<file path="src/rtl/cache_pkg.sv">
// Shared types and address helpers for the direct-mapped cache controller.
// Geometry comes from the CACHE_T (tag bits) and CACHE_B (byte-offset bits)
// macros, which default to a 26-bit tag and 16-byte lines.
//   state_t      : controller FSM states
//   addr_tag     : tag field of a byte address
//   addr_index   : line index field of a byte address
//   addr_word    : word offset within the line
//   word_addr    : rebuilds a word-aligned byte address from its fields
`ifndef CACHE_T
`define CACHE_T 26
`endif
`ifndef CACHE_B
`define CACHE_B 4
`endif

package cache_pkg;
    localparam int TAG_WIDTH    = `CACHE_T;
    localparam int OFFSET_WIDTH = `CACHE_B;
    localparam int INDEX_WIDTH  = 32 - TAG_WIDTH - OFFSET_WIDTH;
    localparam int WORD_WIDTH   = OFFSET_WIDTH - 2;
    localparam int LINE_SIZE    = 2 ** WORD_WIDTH;

    typedef logic [TAG_WIDTH-1:0]   tag_t;
    typedef logic [INDEX_WIDTH-1:0] index_t;
    typedef logic [WORD_WIDTH-1:0]  word_off_t;

    typedef enum logic [1:0] {
        IDLE      = 2'd0,
        LOOKUP    = 2'd1,
        WRITEBACK = 2'd2,
        REFILL    = 2'd3
    } state_t;

    function automatic tag_t addr_tag(input logic [31:0] addr);
        return addr[31:32-TAG_WIDTH];
    endfunction

    function automatic index_t addr_index(input logic [31:0] addr);
        return addr[OFFSET_WIDTH+INDEX_WIDTH-1:OFFSET_WIDTH];
    endfunction

    function automatic word_off_t addr_word(input logic [31:0] addr);
        return addr[OFFSET_WIDTH-1:2];
    endfunction

    function automatic logic [31:0] word_addr(input tag_t tag, input index_t index,
                                              input word_off_t word);
        return {tag, index, word, 2'b00};
    endfunction
endpackage

</file>
<file path="src/rtl/cache_ctrl_if.sv">
// Bus interfaces around the cache controller.
//   cpu_bus_if  : CPU memory stage <-> controller. master = CPU, slave = controller.
//                 req/we/addr/wdata in; ready (one-cycle pulse) and rdata out.
//   line_bus_if : controller -> selected line of the external line array.
//                 master = controller, slave = line array.
//   mem_bus_if  : controller -> memory bus. master = controller, slave = memory.
//
// Handshake rule for the memory bus: a word transfers on every rising edge
// where req and ready are both high. The master keeps req, we, addr and wdata
// stable until that edge; ready is meaningless while req is low and may
// already be high in the first cycle req is raised. On the CPU side the
// requester raises req in a single cycle while the controller is idle and then
// waits for the ready pulse; req seen while busy is ignored.

interface cpu_bus_if;
    logic        req;
    logic        we;
    logic [31:0] addr;
    logic [31:0] wdata;
    logic        ready;
    logic [31:0] rdata;

    modport master (output req, we, addr, wdata, input ready, rdata);
    modport slave  (input req, we, addr, wdata, output ready, rdata);
endinterface

interface line_bus_if;
    cache_pkg::index_t    index;
    logic                 we;
    logic                 set_valid;
    logic                 set_dirty;
    cache_pkg::tag_t      tag;
    cache_pkg::word_off_t offset;
    logic [31:0]          wdata;
    logic                 valid;
    logic                 dirty;
    cache_pkg::tag_t      stored_tag;
    logic                 hit;
    logic [31:0]          rdata;

    modport master (output index, we, set_valid, set_dirty, tag, offset, wdata,
                    input valid, dirty, stored_tag, hit, rdata);
    modport slave  (input index, we, set_valid, set_dirty, tag, offset, wdata,
                    output valid, dirty, stored_tag, hit, rdata);
endinterface

interface mem_bus_if;
    logic        req;
    logic        we;
    logic [31:0] addr;
    logic [31:0] wdata;
    logic        ready;
    logic [31:0] rdata;

    modport master (output req, we, addr, wdata, input ready, rdata);
    modport slave  (input req, we, addr, wdata, output ready, rdata);
endinterface

</file>
<file path="src/rtl/cache_ctrl.sv">
// Direct-mapped, single-port cache controller. Takes one CPU access at a
// time, resolves hits from the line selected by the latched index, and on a
// miss writes back a dirty victim word by word and then refills the line
// before completing the access as a hit.
// Ports:
//   clk_i, rst_i : clock, synchronous active-high reset
//   cpu          : CPU request / completion (slave side)
//   line         : line array select, write and status (master side)
//   mem          : word-wide memory bus (master side)
//   dbg_state    : current FSM state
module cache_ctrl
    import cache_pkg::*;
(
    input  logic        clk_i,
    input  logic        rst_i,
    cpu_bus_if.slave    cpu,
    line_bus_if.master  line,
    mem_bus_if.master   mem,
    output state_t      dbg_state
);

    state_t      state;
    word_off_t   count;
    logic        req_we;
    tag_t        req_tag;
    index_t      req_index;
    word_off_t   req_word;
    logic [31:0] req_wdata;

    logic last_word;
    assign last_word = (count == word_off_t'(LINE_SIZE - 1));

    // ---------------- state and latched request ----------------
    always_ff @(posedge clk_i) begin
        if (rst_i) begin
            state     <= IDLE;
            count     <= '0;
            req_we    <= 1'b0;
            req_tag   <= '0;
            req_index <= '0;
            req_word  <= '0;
            req_wdata <= '0;
        end else begin
            case (state)
                IDLE: begin
                    if (cpu.req) begin
                        req_we    <= cpu.we;
                        req_tag   <= addr_tag(cpu.addr);
                        req_index <= addr_index(cpu.addr);
                        req_word  <= addr_word(cpu.addr);
                        req_wdata <= cpu.wdata;
                        state     <= LOOKUP;
                    end
                end
                LOOKUP: begin
                    if (line.hit) begin
                        state <= IDLE;
                    end else begin
                        count <= '0;
                        state <= (line.valid && line.dirty) ? WRITEBACK : REFILL;
                    end
                end
                WRITEBACK: begin
                    if (mem.ready) begin
                        count <= count + 1'b1;  // wraps to 0 after the last word
                        if (last_word) state <= REFILL;
                    end
                end
                REFILL: begin
                    if (mem.ready) begin
                        count <= count + 1'b1;
                        // The line now holds the requested tag, so LOOKUP hits.
                        if (last_word) state <= LOOKUP;
                    end
                end
                default: state <= IDLE;
            endcase
        end
    end

    // ---------------- output decode ----------------
    logic        cpu_ready;
    logic [31:0] cpu_rdata;
    logic        line_we;
    logic        set_valid;
    logic        set_dirty;
    tag_t        line_tag;
    word_off_t   line_offset;
    logic [31:0] line_wdata;
    logic        mem_req;
    logic        mem_we;
    logic [31:0] mem_addr;
    logic [31:0] mem_wdata;

    always_comb begin
        cpu_ready   = 1'b0;
        cpu_rdata   = '0;
        line_we     = 1'b0;
        set_valid   = 1'b0;
        set_dirty   = 1'b0;
        line_tag    = req_tag;
        line_offset = req_word;
        line_wdata  = '0;
        mem_req     = 1'b0;
        mem_we      = 1'b0;
        mem_addr    = '0;
        mem_wdata   = '0;
        case (state)
            LOOKUP: begin
                if (line.hit) begin
                    cpu_ready = 1'b1;
                    if (req_we) begin
                        line_we    = 1'b1;
                        set_valid  = 1'b1;
                        set_dirty  = 1'b1;
                        line_wdata = req_wdata;
                    end else begin
                        cpu_rdata = line.rdata;
                    end
                end
            end
            WRITEBACK: begin
                // Compare against the stored tag so the victim line hits and
                // returns its words.
                line_tag    = line.stored_tag;
                line_offset = count;
                mem_req     = 1'b1;
                mem_we      = 1'b1;
                mem_addr    = word_addr(line.stored_tag, req_index, count);
                mem_wdata   = line.rdata;
            end
            REFILL: begin
                line_offset = count;
                mem_req     = 1'b1;
                mem_addr    = word_addr(req_tag, req_index, count);
                if (mem.ready) begin
                    line_we    = 1'b1;
                    set_valid  = 1'b1;
                    line_wdata = mem.rdata;
                end
            end
            default: ;
        endcase
        // A reset abandons whatever is in flight: no completion, no line write.
        if (rst_i) begin
            cpu_ready = 1'b0;
            line_we   = 1'b0;
        end
    end

    assign cpu.ready      = cpu_ready;
    assign cpu.rdata      = cpu_rdata;
    assign line.index     = req_index;
    assign line.we        = line_we;
    assign line.set_valid = set_valid;
    assign line.set_dirty = set_dirty;
    assign line.tag       = line_tag;
    assign line.offset    = line_offset;
    assign line.wdata     = line_wdata;
    assign mem.req        = mem_req;
    assign mem.we         = mem_we;
    assign mem.addr       = mem_addr;
    assign mem.wdata      = mem_wdata;
    assign dbg_state      = state;

endmodule
</file>
<file path="src/flat_wrapper.sv">
// flat-port wrapper written by rule: the top's interface ports become plain ports
module cache_ctrl_flat import cache_pkg::*;
  (clk_i, rst_i, dbg_state, cpu_req, cpu_we, cpu_addr, cpu_wdata, cpu_ready, cpu_rdata, line_index, line_we, line_set_valid, line_set_dirty, line_tag, line_offset, line_wdata, line_valid, line_dirty, line_stored_tag, line_hit, line_rdata, mem_req, mem_we, mem_addr, mem_wdata, mem_ready, mem_rdata);
  cpu_bus_if cpu_i ();
  line_bus_if line_i ();
  mem_bus_if mem_i ();
  input  logic clk_i;
  input  logic rst_i;
  output state_t dbg_state;
  input wire logic [$bits(cpu_i.req)-1:0] cpu_req;
  input wire logic [$bits(cpu_i.we)-1:0] cpu_we;
  input wire logic [$bits(cpu_i.addr)-1:0] cpu_addr;
  input wire logic [$bits(cpu_i.wdata)-1:0] cpu_wdata;
  output wire logic [$bits(cpu_i.ready)-1:0] cpu_ready;
  output wire logic [$bits(cpu_i.rdata)-1:0] cpu_rdata;
  output wire logic [$bits(line_i.index)-1:0] line_index;
  output wire logic [$bits(line_i.we)-1:0] line_we;
  output wire logic [$bits(line_i.set_valid)-1:0] line_set_valid;
  output wire logic [$bits(line_i.set_dirty)-1:0] line_set_dirty;
  output wire logic [$bits(line_i.tag)-1:0] line_tag;
  output wire logic [$bits(line_i.offset)-1:0] line_offset;
  output wire logic [$bits(line_i.wdata)-1:0] line_wdata;
  input wire logic [$bits(line_i.valid)-1:0] line_valid;
  input wire logic [$bits(line_i.dirty)-1:0] line_dirty;
  input wire logic [$bits(line_i.stored_tag)-1:0] line_stored_tag;
  input wire logic [$bits(line_i.hit)-1:0] line_hit;
  input wire logic [$bits(line_i.rdata)-1:0] line_rdata;
  output wire logic [$bits(mem_i.req)-1:0] mem_req;
  output wire logic [$bits(mem_i.we)-1:0] mem_we;
  output wire logic [$bits(mem_i.addr)-1:0] mem_addr;
  output wire logic [$bits(mem_i.wdata)-1:0] mem_wdata;
  input wire logic [$bits(mem_i.ready)-1:0] mem_ready;
  input wire logic [$bits(mem_i.rdata)-1:0] mem_rdata;
  assign cpu_i.req = cpu_req;
  assign cpu_i.we = cpu_we;
  assign cpu_i.addr = cpu_addr;
  assign cpu_i.wdata = cpu_wdata;
  assign cpu_ready = cpu_i.ready;
  assign cpu_rdata = cpu_i.rdata;
  assign line_index = line_i.index;
  assign line_we = line_i.we;
  assign line_set_valid = line_i.set_valid;
  assign line_set_dirty = line_i.set_dirty;
  assign line_tag = line_i.tag;
  assign line_offset = line_i.offset;
  assign line_wdata = line_i.wdata;
  assign line_i.valid = line_valid;
  assign line_i.dirty = line_dirty;
  assign line_i.stored_tag = line_stored_tag;
  assign line_i.hit = line_hit;
  assign line_i.rdata = line_rdata;
  assign mem_req = mem_i.req;
  assign mem_we = mem_i.we;
  assign mem_addr = mem_i.addr;
  assign mem_wdata = mem_i.wdata;
  assign mem_i.ready = mem_ready;
  assign mem_i.rdata = mem_rdata;
  cache_ctrl u_core (.clk_i(clk_i), .rst_i(rst_i), .cpu(cpu_i), .line(line_i), .mem(mem_i), .dbg_state(dbg_state));
endmodule
</file>
<file path="config.mk">
export PLATFORM = ihp-sg13g2
export DESIGN_NAME = cache_ctrl_flat
export DESIGN_NICKNAME = d
export VERILOG_FILES = /design/src/rtl/cache_pkg.sv /design/src/rtl/cache_ctrl_if.sv /design/src/rtl/cache_ctrl.sv /design/src/flat_wrapper.sv
export SDC_FILE = /design/constraint.sdc
export NUM_CORES = 1
export LEC_CHECK = 0
export BUFFER_PORTS_ARGS = -buffer_cell sg13g2_buf_2
export CAP_MARGIN = 10
export CORE_ASPECT_RATIO = 0.7
export CORE_MARGIN = 30
export CORE_UTILIZATION = 50
export DETAILED_ROUTE_END_ITERATION = 10
export GPL_ROUTABILITY_DRIVEN = 0
export HOLD_SLACK_MARGIN = 0.1
export PLACE_DENSITY = 0.93
export RECOVER_POWER = 25
export SLEW_MARGIN = 40
export SYNTH_ARGS = -nofsm -noshare
export SYNTH_HDL_FRONTEND = slang
export SYNTH_SLANG_ARGS = --single-unit
</file>
<file path="constraint.sdc">
create_clock -name clk_i -period 2.35 [get_ports clk_i]
set_input_delay 0.1175 -clock clk_i [delete_from_list [all_inputs] [get_ports clk_i]]
set_output_delay 0.1175 -clock clk_i [all_outputs]
set_load 0.03 [all_outputs]
</file>
# Yosys cells after proc, flatten, opt, wreduce, memory -nomap -nowiden
# Index checks and enable logic that the tools add are counted.
dict set report op_classes {
  muxes 33
  add_sub_neg 1
  reduce_logical 7
  n_eq_ne 11
}
# cell n
set op_table {}
lappend op_table {{2-to-1 mux 32 bit} 7}
lappend op_table {{case mux 32 bit (2 select lines)} 2}
lappend op_table {{2-to-1 mux 26 bit} 1}
lappend op_table {{2-to-1 mux 2 bit} 9}
lappend op_table {{2-to-1 mux 1 bit} 11}
lappend op_table {{!= test 2 bit, second input constant} 4}
lappend op_table {{case mux 2 bit (4 select lines)} 1}
lappend op_table {{== test 2 bit, second input constant} 3}
lappend op_table {{!= test 2 x 1 -> 1 bit, second input constant} 3}
lappend op_table {{AND reduction 5 bit} 1}
lappend op_table {{case mux 2 bit (2 select lines)} 1}
lappend op_table {{AND reduction 3 bit} 1}
lappend op_table {{adder 2 x 1 -> 2 bit, second input constant} 1}
lappend op_table {{== test 2 x 1 -> 1 bit, second input constant} 1}
lappend op_table {{zero test 2 bit} 1}
lappend op_table {{case mux 1 bit (2 select lines)} 1}
lappend op_table {{AND reduction 2 bit} 1}
lappend op_table {{nonzero test 2 bit} 1}
lappend op_table {{OR reduction 2 bit} 1}
lappend op_table {{logical AND 1 bit} 1}
dict set report totals {
  output_inout_bits 166
  regBits 67
  input_bits 162
  word_cells 59
}

# Longest topological paths before layout
# Gate-level depths: netlist (run 1).
dict set report depth {
  word_depth 4
  depth_mapped 6
}

# Least setup slack after synthesis (run 1)
# OpenSTA, ideal clock, no wires.
dict set report synth_path {
  path_kind {register -> output}
  from {register u_core.state[0], in the netlist u_core.dbg_state[0]}
  to {output port line_wdata[10]}
  stages_incl_launch_ff 7
  arrival_time_ps 1039
  path_slack_ps 1193
  n_path_buf 3
  cell_sequence {dfrbpq_1 -> buf_8 -> nor2b_2 -> nand3_1 -> buf_4 -> buf_8 -> o21ai_1}
}
dict set report synth_between {
  elab_chain_len 2
  elab_cells_between_ends 3
}
# item line_no
set synth_rtl {}
lappend synth_rtl {{start, declared} cache_ctrl.sv:22} ;# state_t state;
lappend synth_rtl {{start signal, assigned} cache_ctrl.sv:60} ;# state <= (line.valid && line.dirty) ? WRITEBACK : REFILL;
lappend synth_rtl {{== test 2 bit or == test 2 x 1 -> 1 bit (tied branches)} cache_ctrl.sv:108} ;# case (state)
lappend synth_rtl {{case mux 32 bit (2 select lines) (*)} cache_ctrl.sv:108}
lappend synth_rtl {{end, declared} flat_wrapper.sv:22} ;# output wire logic [$bits(line_i.wdata)-1:0] line_wdata;
# Every way passes the cells marked *; elsewhere a longest branch is shown, timed or not.

# Final worst setup path (run 1)
dict set report layout_path {
  from {register u_core.state[0], in the netlist u_core.dbg_state[0]}
  to {output port line_wdata[0]}
}
# Same word-level chain as after synthesis.

==> results of run 1 <==
area by class of cell:
type,instances,area (sq um)
multi-input combinational,427,4840
timing repair buffer,450,4330
fill,711,3610
sequential,67,3280
clock buffer,17,749
tie,69,501
inverter,36,196
clock inverter,13,70.8
kinds of logic (layout without fill, tap and decap cells):
logic type / count (synthesis) / in the layout
simple gates: 271 / 271
xor+xnor: 1 / 1
flops: 67 / 67
mux: 117 / 117
other cells: 2 / 69
buf+inv: 88 / 516
compound gates: 38 / 38
worst max path at each step:
| stage | from | endpoint |
|---|---|---|
| global placement | u_core.dbg_state[0] | line_wdata[0] |
| global route | u_core.dbg_state[0] | line_wdata[1] |
| CTS | u_core.dbg_state[0] | line_wdata[8] |
| detailed placement | u_core.dbg_state[0] | line_wdata[0] |
| finish | u_core.dbg_state[0] | line_wdata[0] |
| floorplan | u_core.dbg_state[0] | line_wdata[10] |
per-stage QoR:
| stage | instances | cell area, sq um | utilization | hold slack (ns) | power (W) |
|---|---|---|---|---|---|
| floorplan | 651 | 9550 | - | 0.251 | 0.00268 |
| global placement | 993 | 12300 | 0.699 | 0.349 | 0.00300 |
| detailed placement | 993 | 12300 | 0.699 | 0.358 | 0.00303 |
| CTS | 1078 | 14000 | 0.797 | 0.100 | 0.00455 |
| global route | 1079 | 14000 | 0.795 | 0.100 | 0.00471 |
| finish | 1079 | 14000 | 0.795 | 0.0977 | 0.00456 |
cell usage after synthesis, drive strengths merged:
cell type and instances:
xor2 1, or3 1, and2 95, a21oi 3, nor2b 96, nand3b 2
o21ai 33, and3 1, tiehi 1, nand2 35, buf 52, mux2 117
dfrbpq 67, nand3 4, tielo 1, nor3 2, inv 36, nor2 35
a221oi 2
worst register-to-register path: stages, from the launching register on:
cell	delay, ns
dfrbpq_1	0.21
nor3_1	0.51
buf_1	0.30
buf_1	0.26
mux2_1	0.23
registers in the layout (all words and copies together), names as in the netlist:
register and count:
u_core.dbg_state 2, u_core.req_word 2, u_core.req_wdata 32, u_core.line.index 2, u_core.req_we 1, u_core.count 2, u_core.req_tag 26
power breakdown:
group	internal (W)	switching (W)	total, W
clock network	0.00103	0.000421	0.00145
logic	0.000633	0.000717	0.00135
registers	0.00171	0.0000475	0.00176
routing by layer:
layer,vias up,share of wire,GRT usage
Metal1,2822,-,-
Metal2,2635,0.57,0.307
Metal3,138,0.40,0.167
Metal4,2,0.029,0.00339
Metal5,-,0.00021,0
==> out/metrics.cfg, run 1 <==
[routing]
post_drt_via_cell_ratio=5.19
vias=5597
drt_iter0_markers=260
wl_per_cell_um=31.5
drtAntennaViolNets=0
dr.pass1.iters=4
wirelength_mm=34.0
wl_metal4_um=976
wl_metal2_mm=19.3
drcViolationCount=0
dr_wl_metal3_mm=13.7

[setup_path]
critPathMostFrequentCell=buf_1
critPathMaxFanout=8
crit_family=buffers and inverters
critPathArrivalTime_ns=1.92
critPathCaptureType=primary output
worstSetupPathType=reg -> out
reg2reg_slack_ns=0.71
worst-path-buf-inv=4
max_stage_delay_ns=0.30
worst-r2r-cell-count=4
rr_startpoint=u_core.dbg_state[0]
path_depth=7
slowest_stage=nand3_1
reg2reg_to=u_core.req_wdata[11]
start_kind=register
worstPathCellList=buf_1, nor2b_1, nand3_1, buf_1, buf_1, o21ai_1, buf_2
worstPathRequired_ns=2.23

[synth]
ys_seq_elements=67
synth_area_leaders=dfrbpq_1 36%, mux2_1 23%, and2_1 9.5%
synth_top_area_share=0.362
post-synth-top-area-cell=dfrbpq_1
synth_compound_area_frac=0.0392
syn_inst=584
ys_warn_count=1
syn_area_sq_um=9070
synth-xor-area-share=0.00160
synth_comb_area_leader=simple AND/OR/NAND/NOR gates
synthMuxAreaShare=0.234
avgSynthCellArea_sq_um=15.5
ys_types=25
yosys.area_share.simple=0.260
seq_area_frac_synth=0.362

[sta]
hold_viol=0
fmaxAchievable_mhz=490
fin_tns_setup_ns=0
tightest_slew_ns=0.619
finClkSkew_ns=0.00521
final.setup.worst_slack_ns=0.309
rsz0062_at_grt=false
maxSlewViolCount=0
maxSlewHeadroom=0.753
fin_crit_ns=2.04
drv_fanout=1
final-setup-viol-count=0
timing.final.crit_share=0.869

[cts]
clk_pin_slew_ns=0.03
cts_tree=built
cts_setup_buffers=0
clk_latency_ns=0.29
root_buffer=buf_8
numCtsBuffers=17
cts_num_sinks=67
ctsHoldBuffers=55
cts.repair.resized=0
htree_levels=4
clockBufferDepth=2

[global_route]
grt_max_degree=17
grt.overflow.total=0
antenna_found_initial=0
grt.total_usage=0.115
grt_pass1_wl_mm=47.4
grt_pass1_vias=5679

[outcome]
status=complete, but fails checks
violations=max-fanout violations

[floorplanning]
die_h_um=173
pin_count=328
start_util=0.516
tapCellCount=0
dieArea_sq_um=38200
num_rows=29
die-width_um=221
core_area_sq_um=17600

[power_and_ir_drop]
pwr_density_cell_nw_per_um2=326
vdd_drop_max_uv=5790
p_leak_nw=353

[final_layout]
syn_to_final_growth_pct=54.0
drive_gt1_frac=0.300
layout_commonest_cell=buf_2
diodes=0
num-nets-final=1230
final_cell_mix=307 x buf_2, 117 x mux2_1, 96 x nor2b_1

[min_path]
hold_start=cpu_addr[30]
whs_path_depth=3
hold_end=u_core.req_tag[24]
hp-class=in -> reg

[flow_run]
drv_cap=0

[placed_design]
post-place-ws_ns=0.677
dp_hpwl_mm=26.5
io_buffers=323

Note: power is estimated with default switching activity, not from simulation.
==> run 2, diff against run 1 <==
==> constraint.sdc (replaced) <==
create_clock -name clk_i -period 2.35 [get_ports clk_i]
set_input_delay 0.47 -clock clk_i [delete_from_list [all_inputs] [get_ports clk_i]]
set_output_delay 0.47 -clock clk_i [all_outputs]
set_load 0.03 [all_outputs]
==> run 2 against run 1 <==
Net effect:
- the run still ends with max-fanout violations unresolved
- via count shrank 9.1%
- worst setup slack worse by 0.15 ns
- sequential power barely moved
- cell area decreased by 6.3%
- wire length fell by 10%
- clock power about the same
- final cell count is 5.1% lower
- critical path type unchanged
- highest routed layer unchanged
==> out/metrics.cfg, run 2 (synthesized netlist as in run 1, its figures left out) <==
[routing]
drcViolationCount=0
dr.pass1.iters=4
wirelength_mm=30.5
vias=5085
post_drt_via_cell_ratio=4.97
drtAntennaViolNets=0
wl_per_cell_um=29.8
drt_iter0_markers=263

[setup_path]
worstPathRequired_ns=1.88
critPathArrivalTime_ns=1.72
start_kind=register
worstSetupPathType=reg -> out
critPathMaxFanout=8
critPathCaptureType=primary output

[sta]
hold_viol=0
fmaxAchievable_mhz=456
fin_tns_setup_ns=0
maxSlewViolCount=0
maxSlewHeadroom=0.772
finClkSkew_ns=0.00626
rsz0062_at_grt=false
timing.final.crit_share=0.933
final-setup-viol-count=0
final.setup.worst_slack_ns=0.158
tightest_slew_ns=0.572
finalHoldWorstSlack_ns=0.370
drv_fanout=1
fin_crit_ns=2.19

[final_layout]
num-nets-final=1175
diodes=0
reg_top3=u_core.req_wdata (32), u_core.req_tag (26)
num-fill-cells=802
top_register=u_core.req_wdata
syn_to_final_growth_pct=44.3
layout_commonest_cell=buf_2
final_area_sq_um=13100
drive_gt1_frac=0.326
largest_register_ffs=32
final_cell_mix=314 x buf_2, 117 x mux2_1, 95 x nor2b_1, 95 x and2_1, 80 x buf_1

[placed_design]
place_area_sq_um=12300
post-place-ws_ns=0.354
io_buffers=323
dp_hpwl_mm=26.3

[power_and_ir_drop]
vdd_drop_max_uv=4620
pwr_density_cell_nw_per_um2=342
total_power_w=0.00447
p_leak_nw=383

[floorplanning]
die_h_um=173
tapCellCount=0
dieArea_sq_um=38200
core_area_sq_um=17600
start_util=0.516
die-width_um=221
pin_count=328
num_rows=29

[flow_run]
drv_cap=0

[cts]
clockBufferDepth=2
clk_latency_ns=0.29
numCtsBuffers=17
root_buffer=buf_8
htree_levels=4
cts_setup_buffers=0
cts_num_sinks=67
cts.repair.resized=0
ctsHoldBuffers=0
clk_pin_slew_ns=0.03
cts_tree=built

[global_route]
grt_pass1_vias=5365
grt.overflow.total=0
antenna_found_initial=0
grt_max_degree=17
grt_pass1_wl_mm=42.7
grt.total_usage=0.103

[outcome]
violations=max-fanout violations
status=complete, but fails checks

[min_path]
hp-class=reg -> reg

run 2: final cells by class:
class	instances	area, sq um	area share
Multi-Input combinational cell	427	4850	0.370
Clock buffer	17	749	0.0572
Timing Repair Buffer	395	3440	0.263
Clock inverter	13	70.8	0.00541
Inverter	36	196	0.0150
Sequential cell	67	3280	0.251
Tie cell	69	501	0.0383
run 2: where the power goes:
part | total (W) | switching, W | internal, W
Combinational | 0.00127 | 0.000685 | 0.000583
Sequential | 0.00176 | 0.0000463 | 0.00171
Clock | 0.00145 | 0.000414 | 0.00103
run 2: path summary, 6_finish.rpt:
path                  startpoint                   to  slack [ns]  depth (start not counted)
max          u_core.dbg_state[1]        line_wdata[3]        0.16                          7
min              u_core.count[1]      u_core.count[1]        0.37                          2
max reg2reg  u_core.dbg_state[0]  u_core.req_wdata[2]        0.43                          6
min reg2reg      u_core.count[1]      u_core.count[1]        0.37                          2
run 2: per-stage QoR:
| stage | util | instances |
|---|---|---|
| 2_1_floorplan | - | 651 |
| 3_3_place_gp | 0.699 | 992 |
| 3_5_place_dp | 0.699 | 992 |
| 4_1_cts | 0.746 | 1022 |
| 5_1_grt | 0.745 | 1024 |
| 6_report | 0.745 | 1024 |
run 2: metal layers:
layer	wire length (um)	share of wire	global-route usage	vias to the layer above
Metal1	-	-	-	2711
Metal5	166	0.0054	0.00228	-
Metal3	13100	0.43	0.161	82
Metal2	16800	0.55	0.261	2286
Metal4	478	0.016	0.000818	6
run 2: worst max-delay path: stages, from the launching register on:
cell      delay (ns)
dfrbpq_1        0.25
buf_1           0.20
and3_1          0.21
buf_1           0.21
buf_1           0.22
nand2_1         0.12
o21ai_1         0.07
buf_2           0.15
==> run 3, diff against run 2 <==
- HOLD_SLACK_MARGIN: 0.1 -> 0.08
- REMOVE_ABC_BUFFERS: not set -> 1
==> run 3 against run 2 <==
Net effect:
- power about the same
- non-clock buffer count decreased by 2
- critical path depth decreased by 1
- maximum frequency increased by 2.2%
- worst hold slack improved by 0.012 ns
- sequential cell count unchanged
- register-to-register slack improved by 0.11 ns
- clock skew decreased by 0.0017 ns
- the run still ends with max-fanout violations unresolved
- combinational power about the same
- largest power group unchanged
- sequential share of layout area about the same
- count of clock-buffer cells in the layout unchanged
==> out/metrics.cfg, run 3 (synthesized netlist as in run 1, its figures left out) <==
[outcome]
status=complete, but fails checks
violations=max-fanout violations

[setup_path]
worst-path-buf-inv=4
critPathMaxFanout=8
start_kind=register
slowest_stage=buf_1
max_stage_delay_ns=0.28
crit_family=buffers and inverters
reg2reg_slack_ns=0.54
critPathCaptureType=primary output
critPathArrivalTime_ns=1.67
critPathMostFrequentCell=buf_1
worstPathCellList=buf_1, buf_1, buf_1, mux2_1, and2_1, buf_2
worstPathRequired_ns=1.88
worstSetupPathType=reg -> out

[routing]
drt_iter0_markers=249
wirelength_mm=30.4
drtAntennaViolNets=0
wl_per_cell_um=29.8
dr.pass1.iters=6
post_drt_via_cell_ratio=4.94
drcViolationCount=0
vias=5045

[sta]
hold_viol=0
fmaxAchievable_mhz=466
final-setup-viol-count=0
fin_crit_ns=2.14
maxSlewHeadroom=0.811
drv_fanout=1
tightest_slew_ns=0.473
timing.final.crit_share=0.913
finalHoldWorstSlack_ns=0.382
final.setup.worst_slack_ns=0.205
maxSlewViolCount=0
rsz0062_at_grt=false
finClkSkew_ns=0.00453

[floorplanning]
dieArea_sq_um=38200
die_h_um=173
pin_count=328
core_area_sq_um=17600
die-width_um=221
start_util=0.516
num_rows=29
tapCellCount=0

[cts]
cts_setup_buffers=0
cts_tree=built
ctsHoldBuffers=0
clockBufferDepth=2
htree_levels=4
numCtsBuffers=17
clk_pin_slew_ns=0.03
cts_num_sinks=67
clk_latency_ns=0.29
cts.repair.resized=0
root_buffer=buf_8

[global_route]
grt_pass1_vias=5389
antenna_found_initial=0
grt_max_degree=17
grt_pass1_wl_mm=42.5
grt.total_usage=0.102
grt.overflow.total=0

[final_layout]
layout_commonest_cell=buf_2
multi_input_area_sq_um=4850
diodes=0
num-fill-cells=811
top_register=u_core.req_wdata
largest_register_ffs=32
reg_top3=u_core.req_wdata (32), u_core.req_tag (26)
final_cell_mix=324 x buf_2, 117 x mux2_1, 95 x nor2b_1, 95 x and2_1, 69 x buf_1
syn_to_final_growth_pct=44.3
drive_gt1_frac=0.336
num-nets-final=1173
regArea_sq_um=3280

[min_path]
hp-class=reg -> reg

[power_and_ir_drop]
vdd_drop_max_uv=3900
p_leak_nw=385
pwr_density_cell_nw_per_um2=341
total_power_w=0.00447

[flow_run]
drv_cap=0

[placed_design]
post-place-ws_ns=0.477
dp_hpwl_mm=26.5
io_buffers=323

[run 3: cell types whose count changed in the layout (fill, tap and decap cells not counted), sizes merged]
cell / previous run / this run
buf: 412 / 410
[run 3: cell type report]
class | instances | share of cell area
clock buffers | 17 | 0.0573
clock inverters | 13 | 0.00541
inverters | 36 | 0.0150
multi-input cells | 427 | 0.370
flip-flops and latches | 67 | 0.251
tie cells | 69 | 0.0383
repair buffers | 393 | 0.263
[run 3: tightest hold or removal path: stages, from the launching register on]
cell and delay, ns:
dfrbpq_1 0.23, nand3b_1 0.07, o21ai_1 0.05
[run 3: worst paths after layout]
kind,startpoint,endpoint,cells after the start
worst max-delay path,u_core.dbg_state[0],mem_addr[17],6
worst min-delay path,u_core.count[0],u_core.count[0],2
worst max register to register,u_core.dbg_state[1],u_core.req_wdata[9],6
worst min register to register,u_core.count[0],u_core.count[0],2
[run 3: layer usage]
metal   GRT usage  routed length, um  vias to the layer above
Metal1          -                  -                     2711
Metal2      0.265              17500                     2255
Metal3      0.156              12500                       79
Metal4   0.000585                480                        0
Metal5          0                  0                        -
[run 3: power by group]
part	switching (W)	total, W	internal, W
Sequential	0.0000462	0.00176	0.00171
Combinational	0.000685	0.00127	0.000585
Clock	0.000408	0.00144	0.00103
[run 3: through the flow]
step	instance area (sq um)	utilization	instances	TNS, ns
2_1_floorplan	8830	-	599	-89.27
3_3_place_gp	12300	0.699	992	0
3_5_place_dp	12300	0.699	992	0
4_1_cts	13100	0.746	1022	0
5_1_grt	13100	0.745	1022	0
6_report	13100	0.745	1022	0
